[src/rtl/uart_pkg.sv]
// Shared UART definitions for the control link: frame geometry and receiver states.
package uart_pkg;

    typedef enum logic [2:0] {RX_IDLE, RX_START, RX_DATA, RX_STOP} rx_state_t;

    localparam logic [12:0] DEFAULT_CLKS_PER_BIT = 13'd868;
    localparam int          UART_DATA_BITS       = 8;

endpackage

[src/rtl/uart_rx_control_sync_2ff.sv]
// Two-flop synchronizer for a single asynchronous bit; reset value selects the idle level.
module sync_2ff #(
    parameter logic RESET_VAL = 1'b0
) (
    input  logic clk,
    input  logic rst,
    input  logic d,
    output logic q
);

    logic meta_p0;

    always_ff @(posedge clk) begin
        if (!rst) begin
            meta_p0 <= RESET_VAL;
            q       <= RESET_VAL;
        end else begin
            meta_p0 <= d;
            q       <= meta_p0;
        end
    end

endmodule

[src/rtl/uart_rx_control.sv]
// UART 8N1 receiver: mid-bit sampling, one-entry valid/ready holding register,
// framing-error pulse and sticky overrun flag.
module uart_rx_control
    import uart_pkg::*;
#(
    parameter logic [12:0] CLKS_PER_BIT = DEFAULT_CLKS_PER_BIT,
    parameter logic [12:0] HALF_BIT     = CLKS_PER_BIT / 13'd2
) (
    input  logic                      clk,
    input  logic                      rst,
    input  logic                      rx_i,
    output logic [UART_DATA_BITS-1:0] data_o,
    output logic                      valid_o,
    input  logic                      ready_i,
    output logic                      frame_err_o,
    output logic                      overrun_o,
    output logic                      busy_o
);

    localparam int DATA_W = UART_DATA_BITS;

    rx_state_t         state;
    logic              rx_s;
    logic [12:0]       clk_cnt;
    logic [2:0]        bit_idx;
    logic [DATA_W-1:0] shift;
    logic              half_done;
    logic              bit_done;

    sync_2ff #(.RESET_VAL(1'b1)) u_sync (
        .clk (clk),
        .rst (rst),
        .d   (rx_i),
        .q   (rx_s)
    );

    assign half_done = (clk_cnt == HALF_BIT - 13'd1);
    assign bit_done  = (clk_cnt == CLKS_PER_BIT - 13'd1);
    assign busy_o    = (state != RX_IDLE);

    always_ff @(posedge clk) begin
        if (!rst) begin
            state       <= RX_IDLE;
            clk_cnt     <= '0;
            bit_idx     <= '0;
            shift       <= '0;
            data_o      <= '0;
            valid_o     <= 1'b0;
            frame_err_o <= 1'b0;
            overrun_o   <= 1'b0;
        end else begin
            frame_err_o <= 1'b0;
            // A load in RX_STOP below overrides this consume in the same cycle.
            if (valid_o && ready_i)
                valid_o <= 1'b0;

            case (state)
                RX_IDLE: begin
                    clk_cnt <= '0;
                    bit_idx <= '0;
                    if (!rx_s)
                        state <= RX_START;
                end
                RX_START: begin
                    if (half_done) begin
                        clk_cnt <= '0;
                        state   <= rx_s ? RX_IDLE : RX_DATA;
                    end else begin
                        clk_cnt <= clk_cnt + 13'd1;
                    end
                end
                RX_DATA: begin
                    if (bit_done) begin
                        clk_cnt        <= '0;
                        shift[bit_idx] <= rx_s;
                        if (bit_idx == 3'd7) begin
                            bit_idx <= '0;
                            state   <= RX_STOP;
                        end else begin
                            bit_idx <= bit_idx + 3'd1;
                        end
                    end else begin
                        clk_cnt <= clk_cnt + 13'd1;
                    end
                end
                RX_STOP: begin
                    if (bit_done) begin
                        clk_cnt <= '0;
                        state   <= RX_IDLE;
                        if (!rx_s) begin
                            frame_err_o <= 1'b1;
                        end else if (!valid_o || ready_i) begin
                            data_o  <= shift;
                            valid_o <= 1'b1;
                        end else begin
                            overrun_o <= 1'b1;
                        end
                    end else begin
                        clk_cnt <= clk_cnt + 13'd1;
                    end
                end
                default: begin
                    clk_cnt <= '0;
                    bit_idx <= '0;
                    state   <= RX_IDLE;
                end
            endcase
        end
    end

endmodule
[config.mk]
export PLATFORM = asap7
export DESIGN_NAME = uart_rx_control
export DESIGN_NICKNAME = d
export VERILOG_FILES = /design/src/rtl/uart_pkg.sv /design/src/rtl/uart_rx_control_sync_2ff.sv /design/src/rtl/uart_rx_control.sv
export SDC_FILE = /design/constraint.sdc
export NUM_CORES = 1
export LEC_CHECK = 0
export ABC_AREA = 1
export BUFFER_PORTS_ARGS = -buffer_cell BUFx4_ASAP7_75t_R
export CORE_MARGIN = 3
export CORE_UTILIZATION = 47
export CORNER = TC
export CTS_CLUSTER_DIAMETER = 30
export DETAILED_ROUTE_END_ITERATION = 10
export GPL_ROUTABILITY_DRIVEN = 0
export PLACE_DENSITY = 0.66
export SYNTH_ARGS = -nofsm -noshare
export SYNTH_HDL_FRONTEND = slang
export SYNTH_SLANG_ARGS = --single-unit
[constraint.sdc]
# times in ps, capacitances in fF
create_clock -name clk -period 320 [get_ports clk]
set_clock_uncertainty 20 [all_clocks]
set_input_delay 32 -clock clk [delete_from_list [all_inputs] [get_ports clk]]
set_output_delay 32 -clock clk [all_outputs]
set_load 2 [all_outputs]
## Word-level counts from Yosys, hierarchy flattened

Cells that the tools add are included.

| operators by class | value |
|---|---|
| $add $sub $neg | 2 |
| order comparisons | 2 |
| eq/ne operators | 11 |
| multiplexer cells | 22 |
| bitwise gates (word level) | 2 |
| reduce and logical (&&, ||, !) cells | 14 |

Operators by type and width:

| operator | count |
|---|---|
| $mux 13 | 2 |
| $pmux 13 s2 | 1 |
| $mux 3 | 7 |
| $add 13x1->13 const B | 1 |
| $eq 13x10->1 const B | 1 |
| $eq 13x9->1 const B | 1 |
| $pmux 3 s4 | 1 |
| $ne 2x2->1 const B | 5 |
| $bwmux 8 | 1 |
| $reduce_and 4->1 | 2 |
| $mux 1 | 7 |
| $eq 3x2->1 const B | 2 |
| $pmux 3 s2 | 1 |
| $reduce_and 5->1 | 1 |
| $lt 3x4->1 const B | 1 |
| $reduce_and 2->1 | 2 |
| $reduce_or 2->1 | 2 |
| $add 3x1->3 const B | 1 |
| $demux 1 s3 | 1 |
| $eq 3x1->1 const B | 1 |
| $eq 3x3->1 const B | 1 |
| $ge 3x1->1 const B | 1 |
| $logic_not 3->1 | 1 |
| $reduce_and 3->1 | 1 |
| 6 further kinds | 8 |

| storage, ports and cells | value |
|---|---|
| flip-flop bits (word level) | 40 |
| bits of input ports | 4 |
| output and inout port bits | 12 |
| word-level logic and storage cells | 63 |

## Longest topological paths before layout

Gate-level depths: netlist (run 1).

| logic depth | value |
|---|---|
| word-level depth | 6 |
| depth in mapped cells | 10 |
| depth with buffers taken out | 8 |

## Modules after synthesis

From an unflattened synthesis (run 1), not the netlist that was laid out.

| unflattened totals | value |
|---|---|
| cells, all modules | 267 |
| area, all modules | 34.248 sq um |

Modules (own cells, without submodules):

| module | times used | cells each | area an instance (sq um) |
|---|---|---|---|
| uart_rx_control | 1 | 261 | 33.272 |
| sync_2ff | 1 | 6 | 0.977 |

## Worst setup path before layout (run 1)

OpenSTA, ideal clock, no wires.

| timing path | value |
|---|---|
| path type | register to register |
| start point | register clk_cnt[7] |
| end point | register data_o[2] |
| setup time | 20.4 ps |
| arrival time | 243.2 ps |
| setup slack | 36.4 ps |
| cell stages (with the launch flop) | 10 |
| clock period less this slack | 283.6 ps |
| cells stage by stage | DFFHQNx1 > INVx1 > NOR2x1 > NAND2x2 > NOR2x2 > AND2x4 > NAND2x2 > BUFx12f > OAI21x1 > NOR2x2 |

| on the way | value |
|---|---|
| word-level cells in the longest chain between the ends | 2 |

Ends and longest elaborated chain:

| item | line | text |
|---|---|---|
| from (decl) | uart_rx_control.sv:24 | `logic [12:0] clk_cnt;` |
| from (signal assigned) | uart_rx_control.sv:69 | `clk_cnt <= clk_cnt + 13'd1;` |
| from (signal assigned) | uart_rx_control.sv:83 | `clk_cnt <= clk_cnt + 13'd1;` |
| from (signal assigned) | uart_rx_control.sv:99 | `clk_cnt <= clk_cnt + 13'd1;` |
| $eq 13x10->1 | uart_rx_control.sv:38 | `assign bit_done = (clk_cnt == CLKS_PER_BIT - 13'd1);` |
| $reduce_and 4->1 (no line) | -- |  |
| to (signal assigned) | uart_rx_control.sv:93 | `data_o <= shift;` |
| to (decl) | uart_rx_control.sv:12 | `output logic [UART_DATA_BITS-1:0] data_o,` |

Every way passes these cells.
A chain may end at the register's enable or synchronous reset.

## Worst setup path in the final report (run 1)

| timing path | value |
|---|---|
| start point | register clk_cnt[1] |
| end point | register clk_cnt[12] |

| on the way | value |
|---|---|
| word-level cells in the longest chain between the ends | 3 |

Ends and longest elaborated chain:

| item | line | text |
|---|---|---|
| $add 13x1->13 (tied with other cells) | uart_rx_control.sv:69, uart_rx_control.sv:83, uart_rx_control.sv:99 |  |
| $mux 13, on equally long branches | uart_rx_control.sv:65, uart_rx_control.sv:73, uart_rx_control.sv:87 |  |
| $pmux 13 s2 (*) | uart_rx_control.sv:57 | `case (state)` |

Mark *: on every way between the ends. The rest lies on a longest branch, timed or not.

==> flow_metrics.tcl, run 1 <==
set metrics [dict create \
    wl_per_cell_um 1.417 \
    final_core_util 0.5518 \
    cts_resized 0 \
    wl_m2_um 230 \
    port_buffers 15 \
    wl_m3_um 226 \
    maxCapViolations 0 \
    final_antenna_net_count 0 \
    ys_seq_area_frac 0.3391 \
    min_path_cells 4 \
    placed_cells 333 \
    grt_max_degree 21 \
    cts_post_setup_buffers_inserted 0 \
    routed-via-count 1855 \
    io_pins 16 \
    worstPathCellList "NOR2x2 -> NAND2x1 -> NOR2x1 -> AOI21x1 -> NOR2x2 -> INVx5 -> NAND2x2 -> AOI21x1" \
    overflow 0 \
    finalCritPeriodShare 0.9394 \
    async_flop_share 0 \
    worstHoldPathType "in -> reg" \
    critPathBufInv 1 \
    drive_above_1_share 0.3640 \
    maxSlewHeadroom 0.7280 \
    netlist_instances 255 \
    cts_buffers 5 \
    synth_compound_area_frac 0.1313 \
    syn-num-nets 259 \
    die_w_um 14.45 \
    rsz0062_at_grt "false" \
    grt_use_total 0.03066 \
    insertion_delay_ps 53 \
    synth_fa_ha_area_frac 0 \
    yosys.area_share.simple 0.4061 \
    ys_types 29 \
    yosysWarnings 1 \
    die_h_um 14.45 \
    clock-sinks 39 \
    synth-xor-area-share 0.03348 \
    worst_slack_ps 19.38 \
    p_per_area_mw_per_mm2 6691 \
    ir_worst_vdd_v 0.001835 \
    status "complete, no violations" \
    synth_seq_cells 39 \
    pre_cts_ws_ps 21.98 \
    cts.clk_slew.worst_paths_ps 37 \
    synthToLayoutAreaGrowth_pct 11.57 \
    final_cell_count_no_fill 343 \
    die-area_um2 208.7 \
    grt_pass1_wl_um 846 \
    power.leakage_nw 34.65 \
    syn_area_per_cell_um2 0.1315 \
    fmax_mhz 3327 \
    core-area_um2 67.80 \
    dp_hpwl_um 400.5 \
    period_minus_slack_ps 300.6 \
    reg2regPathDepth 8 \
    clockBufferDepth 2 \
    cts_max_level 2 \
    slew_violations 0 \
    hold_viol 0 \
    start_kind "register" \
    critical_path_depth 8 \
    grt_pass1_vias 1850 \
    antennaDiodeCount 0 \
    cp.arrival_ps 320 \
    row_count 30 \
    final_common_cell "INVx1" \
    cp-end-kind "register" \
    initial_core_util 0.4946 \
    setup-violations-final 0 \
    ys.flop_type "DFFHQNx1" \
    finalSetupTns_ps 0 \
    slowest_stage "DFFHQNx1" \
    viasPerCell 5.408 \
    ctsHoldBuffers 2 \
    final_net_count 287 \
    synth_comb_area_leader "simple AND/OR/NAND/NOR gates" \
    worst_slew_pin_slew_ps 87.04 \
    syn_area_um2 33.53 \
    drtIter0Drc 39 \
    slowest_delay_ps 78 \
    required_ps 339 \
    critPathTopFamily "simple AND/OR/NAND/NOR gates" \
    cp_max_fo 11 \
    routed_wl_um 486 \
    firstDrtPassIters 3 \
    crit_type "reg -> reg" \
    route.detailed.drc 0 \
    hold-worst-slack_ps 7.276 \
    clock-root-buffer "BUFx2" \
    cts_tree "built" \
    layout_common_cells "43 x INVx1, 39 x DFFHQNx1, 32 x NOR2x1" \
    wl_m4_um 21 \
]
-- power by group --
| group | total, W | internal [W] | switching, W |
|---|---|---|---|
| clock network | 0.0000665 | 0.0000204 | 0.0000462 |
| registers | 0.000148 | 0.000146 | 0.00000189 |
| logic | 0.0000362 | 0.0000123 | 0.0000238 |
| total | 0.000250 | 0.000178 | 0.0000718 |
-- cell families after synthesis --
group                  after synthesis
buffers and inverters               52
XOR/XNOR                             7
AND/OR/NAND/NOR                    118
flip-flops                          39
AO/OA/AOI/OAI                       39
-- routing by layer --
layer	part of all wire	track usage
M2	0.47	0.07116
M3	0.47	0.05789
M4	0.043	0.01214
M5	0.016	0.007402
M6	0	0
M7	0	0
-- through the flow --
stage,total power (W),cell area (µm²)
6_report,0.0002503,37.41
5_1_grt,0.0002587,37.41
4_1_cts,0.0002523,37.34
3_5_place_dp,0.0001902,36.68
3_3_place_gp,0.0001902,36.68
2_1_floorplan,0.0001836,33.53
-- worst paths after layout --
kind                                                 from                      to  slack, ps
worst min-delay path                                  rst   shift[7]$_SDFFE_PN0P_          7
worst max register to register      clk_cnt[1]$_SDFF_PN0_  clk_cnt[12]$_SDFF_PN0_         19
worst min register to register  u_sync.meta_p0$_SDFF_PN1_     u_sync.q$_SDFF_PN1_         26
worst max-delay path                clk_cnt[1]$_SDFF_PN0_  clk_cnt[12]$_SDFF_PN0_         19
-- worst reg2reg max path: stages (launching register included) --
cell and delay, ps:
DFFHQNx1 78, NOR2x2 31, NAND2x1 23, NOR2x1 14, AOI21x1 22, NOR2x2 28, INVx5 16, NAND2x2 32
AOI21x1 24
-- flip-flops by register name, summed over array words and instances (netlist names) --
signal,cells
clk_cnt,13
data_o,8
shift,8
bit_idx,3
state,2
frame_err_o,1
overrun_o,1
u_sync.meta_p0,1
u_sync.q,1
valid_o,1
-- cells in the mapped netlist (4+ instances only) --
cell type | n | area (µm²)
AND2x2 | 20 | 1.750
AND3x1 | 4 | 0.3499
AOI21x1 | 12 | 1.400
DFFHQNx1 | 39 | 11.37
INVx1 | 43 | 1.881
NAND2x1 | 9 | 0.7873
NAND2x2 | 8 | 1.166
NAND3x1 | 11 | 1.764
NOR2x1 | 32 | 2.799
NOR2x2 | 16 | 2.333
OA21x2 | 4 | 0.4082
OAI21x1 | 20 | 2.333
XOR2x2 | 5 | 0.8019
-- final cells by class --
class,instances,area (µm²)
clock inverter,1,0.07290
inverter,46,2.100
sequential,39,11.37
multi-input combinational,164,19.14
tap,60,1.750
clock buffer,6,0.4374
fill,363,30.38
timing repair buffer,27,2.537
Power figures use the tool's default switching activity.
==> run 2, diff against run 1 <==
- CTS_BUF_LIST: not set -> BUFx4_ASAP7_75t_R BUFx8_ASAP7_75t_R
==> run 2 against run 1 <==
Against the previous run:
- critical path type unchanged
- register-to-register slack better by 4 ps
- hold slack worse by 3.6 ps
- wire length is 0.21% lower
- design area is 0.27% higher
- final cell count is 0.29% lower
- highest routed layer unchanged
- setup slack better by 4.5 ps
==> flow_metrics.tcl, run 2 (synthesized netlist as in run 1, its figures left out) <==
set metrics [dict create \
    fmax_mhz 3377 \
    final_net_count 286 \
    cts_buffers 5 \
    slew_violations 0 \
    rsz0062_at_grt "false" \
    die_w_um 14.45 \
    setup-violations-final 0 \
    dp_hpwl_um 400.5 \
    cts_tree "built" \
    critical_path_depth 8 \
    grt_pass1_vias 1852 \
    min_path_cells 3 \
    grt_pass1_wl_um 845 \
    top_regs "clk_cnt x13, data_o x8, shift x8" \
    cts_max_level 2 \
    worstHoldPathType "in -> reg" \
    routed_wl_um 485 \
    final_antenna_net_count 0 \
    worst_slew_pin_slew_ps 86.53 \
    cp-end-kind "register" \
    initial_core_util 0.4946 \
    cts_resized 0 \
    worstPathCellList "NOR2x2 -> NAND2x1 -> NOR2x1 -> AOI21x1 -> NOR2x2 -> INVx5 -> NAND2x2 -> AOI21x1" \
    clock-sinks 39 \
    place_area_um2 36.68 \
    antennaDiodeCount 0 \
    slowest_stage "DFFHQNx1" \
    cp_max_fo 11 \
    cp.arrival_ps 319 \
    viasPerCell 5.409 \
    cts_post_setup_buffers_inserted 0 \
    synthToLayoutAreaGrowth_pct 11.87 \
    maxCapViolations 0 \
    die-area_um2 208.7 \
    power.leakage_nw 34.89 \
    core-area_um2 67.80 \
    reg2regPathDepth 8 \
    clockBufferDepth 2 \
    io_pins 16 \
    drive_above_1_share 0.3617 \
    maxSlewHeadroom 0.7296 \
    status "complete, no violations" \
    final_common_cell "INVx1" \
    seq_area_um2 11.37 \
    multi_input_area_um2 19.14 \
    hold_viol 0 \
    routed-via-count 1850 \
    firstDrtPassIters 3 \
    grt_max_degree 21 \
    critPathBufInv 1 \
    overflow 0 \
    cts.clk_slew.worst_paths_ps 22 \
    drtIter0Drc 32 \
    route.detailed.drc 0 \
    finalSetupTns_ps 0 \
    p_per_area_mw_per_mm2 7071 \
    row_count 30 \
    critPathTopFamily "simple AND/OR/NAND/NOR gates" \
    regMostFlops "clk_cnt" \
    insertion_delay_ps 56 \
    start_kind "register" \
    ctsHoldBuffers 2 \
    period_minus_slack_ps 296.2 \
    crit_type "reg -> reg" \
    nFillCells 369 \
    largest_reg_flops 13 \
    slowest_delay_ps 74 \
    layout_common_cells "43 x INVx1, 39 x DFFHQNx1, 32 x NOR2x1" \
    port_buffers 15 \
    clock-root-buffer "BUFx4" \
    stdcell_area_um2 37.51 \
    wl_per_cell_um 1.418 \
    finalCritPeriodShare 0.9255 \
    grt_use_total 0.03040 \
    die_h_um 14.45 \
    required_ps 343 \
    ir_worst_vdd_v 0.001989 \
]
-- run 2: cell types whose count changed in the layout (fill, tap and decap cells not counted), sizes merged --
| cell | change |
|---|---|
| BUF | -1 |
-- run 2: report_power, final --
part | leakage [nW] | switching, W | internal (W)
logic | 25.6 | 0.0000237 | 0.0000122
clock network | 0.793 | 0.0000461 | 0.0000352
registers | 8.54 | 0.00000189 | 0.000146
total | 34.9 | 0.0000717 | 0.000194
-- run 2: path summary, 6_finish.rpt --
path | start | to | slack (ps)
worst max-delay path | clk_cnt[1]$_SDFF_PN0_ | clk_cnt[12]$_SDFF_PN0_ | 24
worst max register to register | clk_cnt[1]$_SDFF_PN0_ | clk_cnt[12]$_SDFF_PN0_ | 24
worst min register to register | u_sync.meta_p0$_SDFF_PN1_ | u_sync.q$_SDFF_PN1_ | 27
worst min-delay path | rx_i | u_sync.meta_p0$_SDFF_PN1_ | 4
-- run 2: per-stage QoR --
| stage | power, W | setup slack [ps] | hold slack [ps] | utilization | cells |
|---|---|---|---|---|---|
| final | 0.0002653 | 23.85 | 3.687 | 0.5533 | 342 |
| after global routing | 0.0002741 | 11.41 | 1.433 | 0.5533 | 342 |
| after CTS | 0.0002678 | 22.15 | 3.184 | 0.5533 | 342 |
| after detailed placement | 0.0001902 | 21.98 | 26.53 | 0.5411 | 333 |
| after global placement | 0.0001902 | 23.46 | 26.47 | 0.5411 | 333 |
| after floorplan | 0.0001836 | 36.44 | 22.67 | - | 255 |
-- run 2: tightest hold or removal path, stage by stage --
cell   delay, ps
BUFx2         15
BUFx4         24
OR2x2         22
-- run 2: final cells by class --
cell class                      count  share of cell area
Multi-Input combinational cell    164              0.5103
Clock inverter                      1            0.001943
Clock buffer                        6             0.01632
Timing Repair Buffer               26             0.06568
Inverter                           46             0.05597
Sequential cell                    39              0.3031
Tap cell                           60             0.04664
-- run 2: metal layers --
| metal | up-vias | GRT usage | wire [µm] |
|---|---|---|---|
| M7 | - | 0 | 0 |
| M6 | 0 | 0 | 0 |
| M5 | 0 | 0.005124 | 6 |
| M4 | 10 | 0.01271 | 23 |
| M3 | 35 | 0.05789 | 226 |
| M2 | 973 | 0.07132 | 228 |
| M1 | 832 | - | - |
==> run 3, diff against run 2 <==
==> constraint.sdc (replaced) <==
# times in ps, capacitances in fF
create_clock -name clk -period 320 [get_ports clk]
set_clock_uncertainty 20 [all_clocks]
set_input_delay 16 -clock clk [delete_from_list [all_inputs] [get_ports clk]]
set_output_delay 16 -clock clk [all_outputs]
set_load 2 [all_outputs]
==> run 3 against run 2 <==
Against the previous run:
- critical path depth unchanged
- sequential share of layout area fell by 0.37 points
- first-iteration DRC count shrank 3.1%
- via count is 0.32% higher
- wire length decreased by 1.0%
- highest routed layer unchanged
==> flow_metrics.tcl, run 3 (synthesized netlist as in run 1, its figures left out) <==
set metrics [dict create \
    status "complete, no violations" \
    cp_max_fo 16 \
    clkPwrFrac 0.349 \
    critPathTopFamily "simple AND/OR/NAND/NOR gates" \
    overflow 0 \
    worstHoldPathType "in -> reg" \
    regMostFlops "clk_cnt" \
    maxCapViolations 0 \
    rsz0062_at_grt "false" \
    port_buffers 15 \
    period_minus_slack_ps 297.2 \
    pre_cts_ws_ps 22.41 \
    grt_use_total 0.02998 \
    clockBufferDepth 2 \
    nFillCells 348 \
    hold-worst-slack_ps 3.861 \
    io_pins 16 \
    die_w_um 14.45 \
    die-area_um2 208.7 \
    hold_viol 0 \
    clock-sinks 39 \
    cts_buffers 5 \
    synthToLayoutAreaGrowth_pct 13.26 \
    critPathBufInv 0 \
    firstDrtPassIters 3 \
    p_comb_frac 0.128 \
    slowest_stage "DFFHQNx1" \
    finalSetupTns_ps 0 \
    initial_core_util 0.4946 \
    slew_violations 0 \
    final_common_cell "INVx1" \
    row_count 30 \
    drtIter0Drc 31 \
    power_frac_seq 0.522 \
    routed-via-count 1856 \
    grt_max_degree 22 \
    final_net_count 289 \
    worstPathCellList "NAND2x1 -> NOR2x1 -> NAND2x2 -> NOR2x2 -> AND2x4 -> NAND2x2 -> AND2x2 -> NOR2x2" \
    switching_share 0.2618 \
    cp.arrival_ps 329 \
    routed_wl_um 480 \
    p_int_w 0.0002093 \
    maxUsedRoutingLayer "M5" \
    p_sw_w 0.00007423 \
    maxSlewHeadroom 0.7346 \
    crit_type "reg -> reg" \
    fmax_mhz 3364 \
    wl_per_cell_um 1.387 \
    antennaDiodeCount 0 \
    worst_slew_pin_slew_ps 84.94 \
    power.leakage_nw 35.44 \
    top_regs "clk_cnt x13, data_o x8, shift x8" \
    die_h_um 14.45 \
    insertion_delay_ps 56 \
    core-area_um2 67.80 \
    wl_m3_um 222 \
    finalCritPeriodShare 0.9288 \
    layout_common_cells "43 x INVx1, 39 x DFFHQNx1, 32 x NOR2x1" \
    ir_worst_vdd_v 0.002326 \
    required_ps 352 \
    largest_reg_flops 13 \
    drive_above_1_share 0.3706 \
    final_antenna_net_count 0 \
    p_per_area_mw_per_mm2 7465 \
    start_kind "register" \
    cts_tree "built" \
    grt_pass1_vias 1816 \
    worst_slack_ps 22.78 \
    cts.clk_slew.worst_paths_ps 24 \
    wl_m4_um 22 \
    cts_max_level 2 \
    grt_pass1_wl_um 838 \
    setup-violations-final 0 \
    dp_hpwl_um 388.1 \
    viasPerCell 5.364 \
    cp-end-kind "register" \
    clock-root-buffer "BUFx4" \
    wl_m2_um 227 \
    route.detailed.drc 0 \
    slowest_delay_ps 73 \
]
run 3: power by group through the flow:
| stage | clock (W) | combinational (W) | sequential, W |
|---|---|---|---|
| 4_1_cts | 0.000102 | 0.0000369 | 0.000148 |
| 5_1_grt | 0.000106 | 0.0000386 | 0.000148 |
| 3_5_place_dp | 0 | 0.0000356 | 0.000154 |
| 2_1_floorplan | 0 | 0.0000285 | 0.000155 |
| 3_3_place_gp | 0 | 0.0000356 | 0.000154 |
| 6_report | 0.0000991 | 0.0000364 | 0.000148 |
run 3: area by class of cell:
type                    instances  area (µm²)  share of cell area
flip-flops and latches         39       11.37              0.2994
multi-input cells             164       19.14              0.5040
clock inverters                 1     0.08748            0.002303
repair buffers                 29       2.668             0.07025
inverters                      46       2.100             0.05528
well taps                      60       1.750             0.04607
clock buffers                   7      0.8602             0.02265
run 3: per-stage QoR:
step,util,cell area [µm²],cells,power [W]
after detailed placement,0.5398,36.60,332,0.0001899
after floorplan,-,33.53,255,0.0001836
after CTS,0.5602,37.98,346,0.0002866
after global placement,0.5398,36.60,332,0.0001899
after global routing,0.5602,37.98,346,0.0002927
final,0.5602,37.98,346,0.0002835
run 3: path summary, 6_finish.rpt:
path                                                 from                      to  slack, ps  cells after the start
worst max-delay path                clk_cnt[4]$_SDFF_PN0_  data_o[6]$_SDFFE_PN0P_         23                      8
worst min-delay path                                  rst   shift[0]$_SDFFE_PN0P_          4                      4
worst max register to register      clk_cnt[4]$_SDFF_PN0_  data_o[6]$_SDFFE_PN0P_         23                      8
worst min register to register  u_sync.meta_p0$_SDFF_PN1_     u_sync.q$_SDFF_PN1_         27                      1
run 3: worst reg2reg max path: stages, from the launching register on:
cell	delay [ps]
DFFHQNx1	73
NAND2x1	31
NOR2x1	21
NAND2x2	24
NOR2x2	15
AND2x4	23
NAND2x2	36
AND2x2	40
NOR2x2	11
run 3: layer usage:
layer / GRT usage / up-vias
M1: - / 840
M7: 0 / -
M3: 0.05676 / 40
M2: 0.06964 / 967
M6: 0 / 0
M4: 0.01252 / 9
M5: 0.006263 / 0
run 3: repair_timing:
action | 4_1_cts | 5_1_grt
setup buffers | 0 | 0
hold endpoints to repair | 21 | 0
gates resized for setup | 0 | 0
hold buffers | 6 | 0
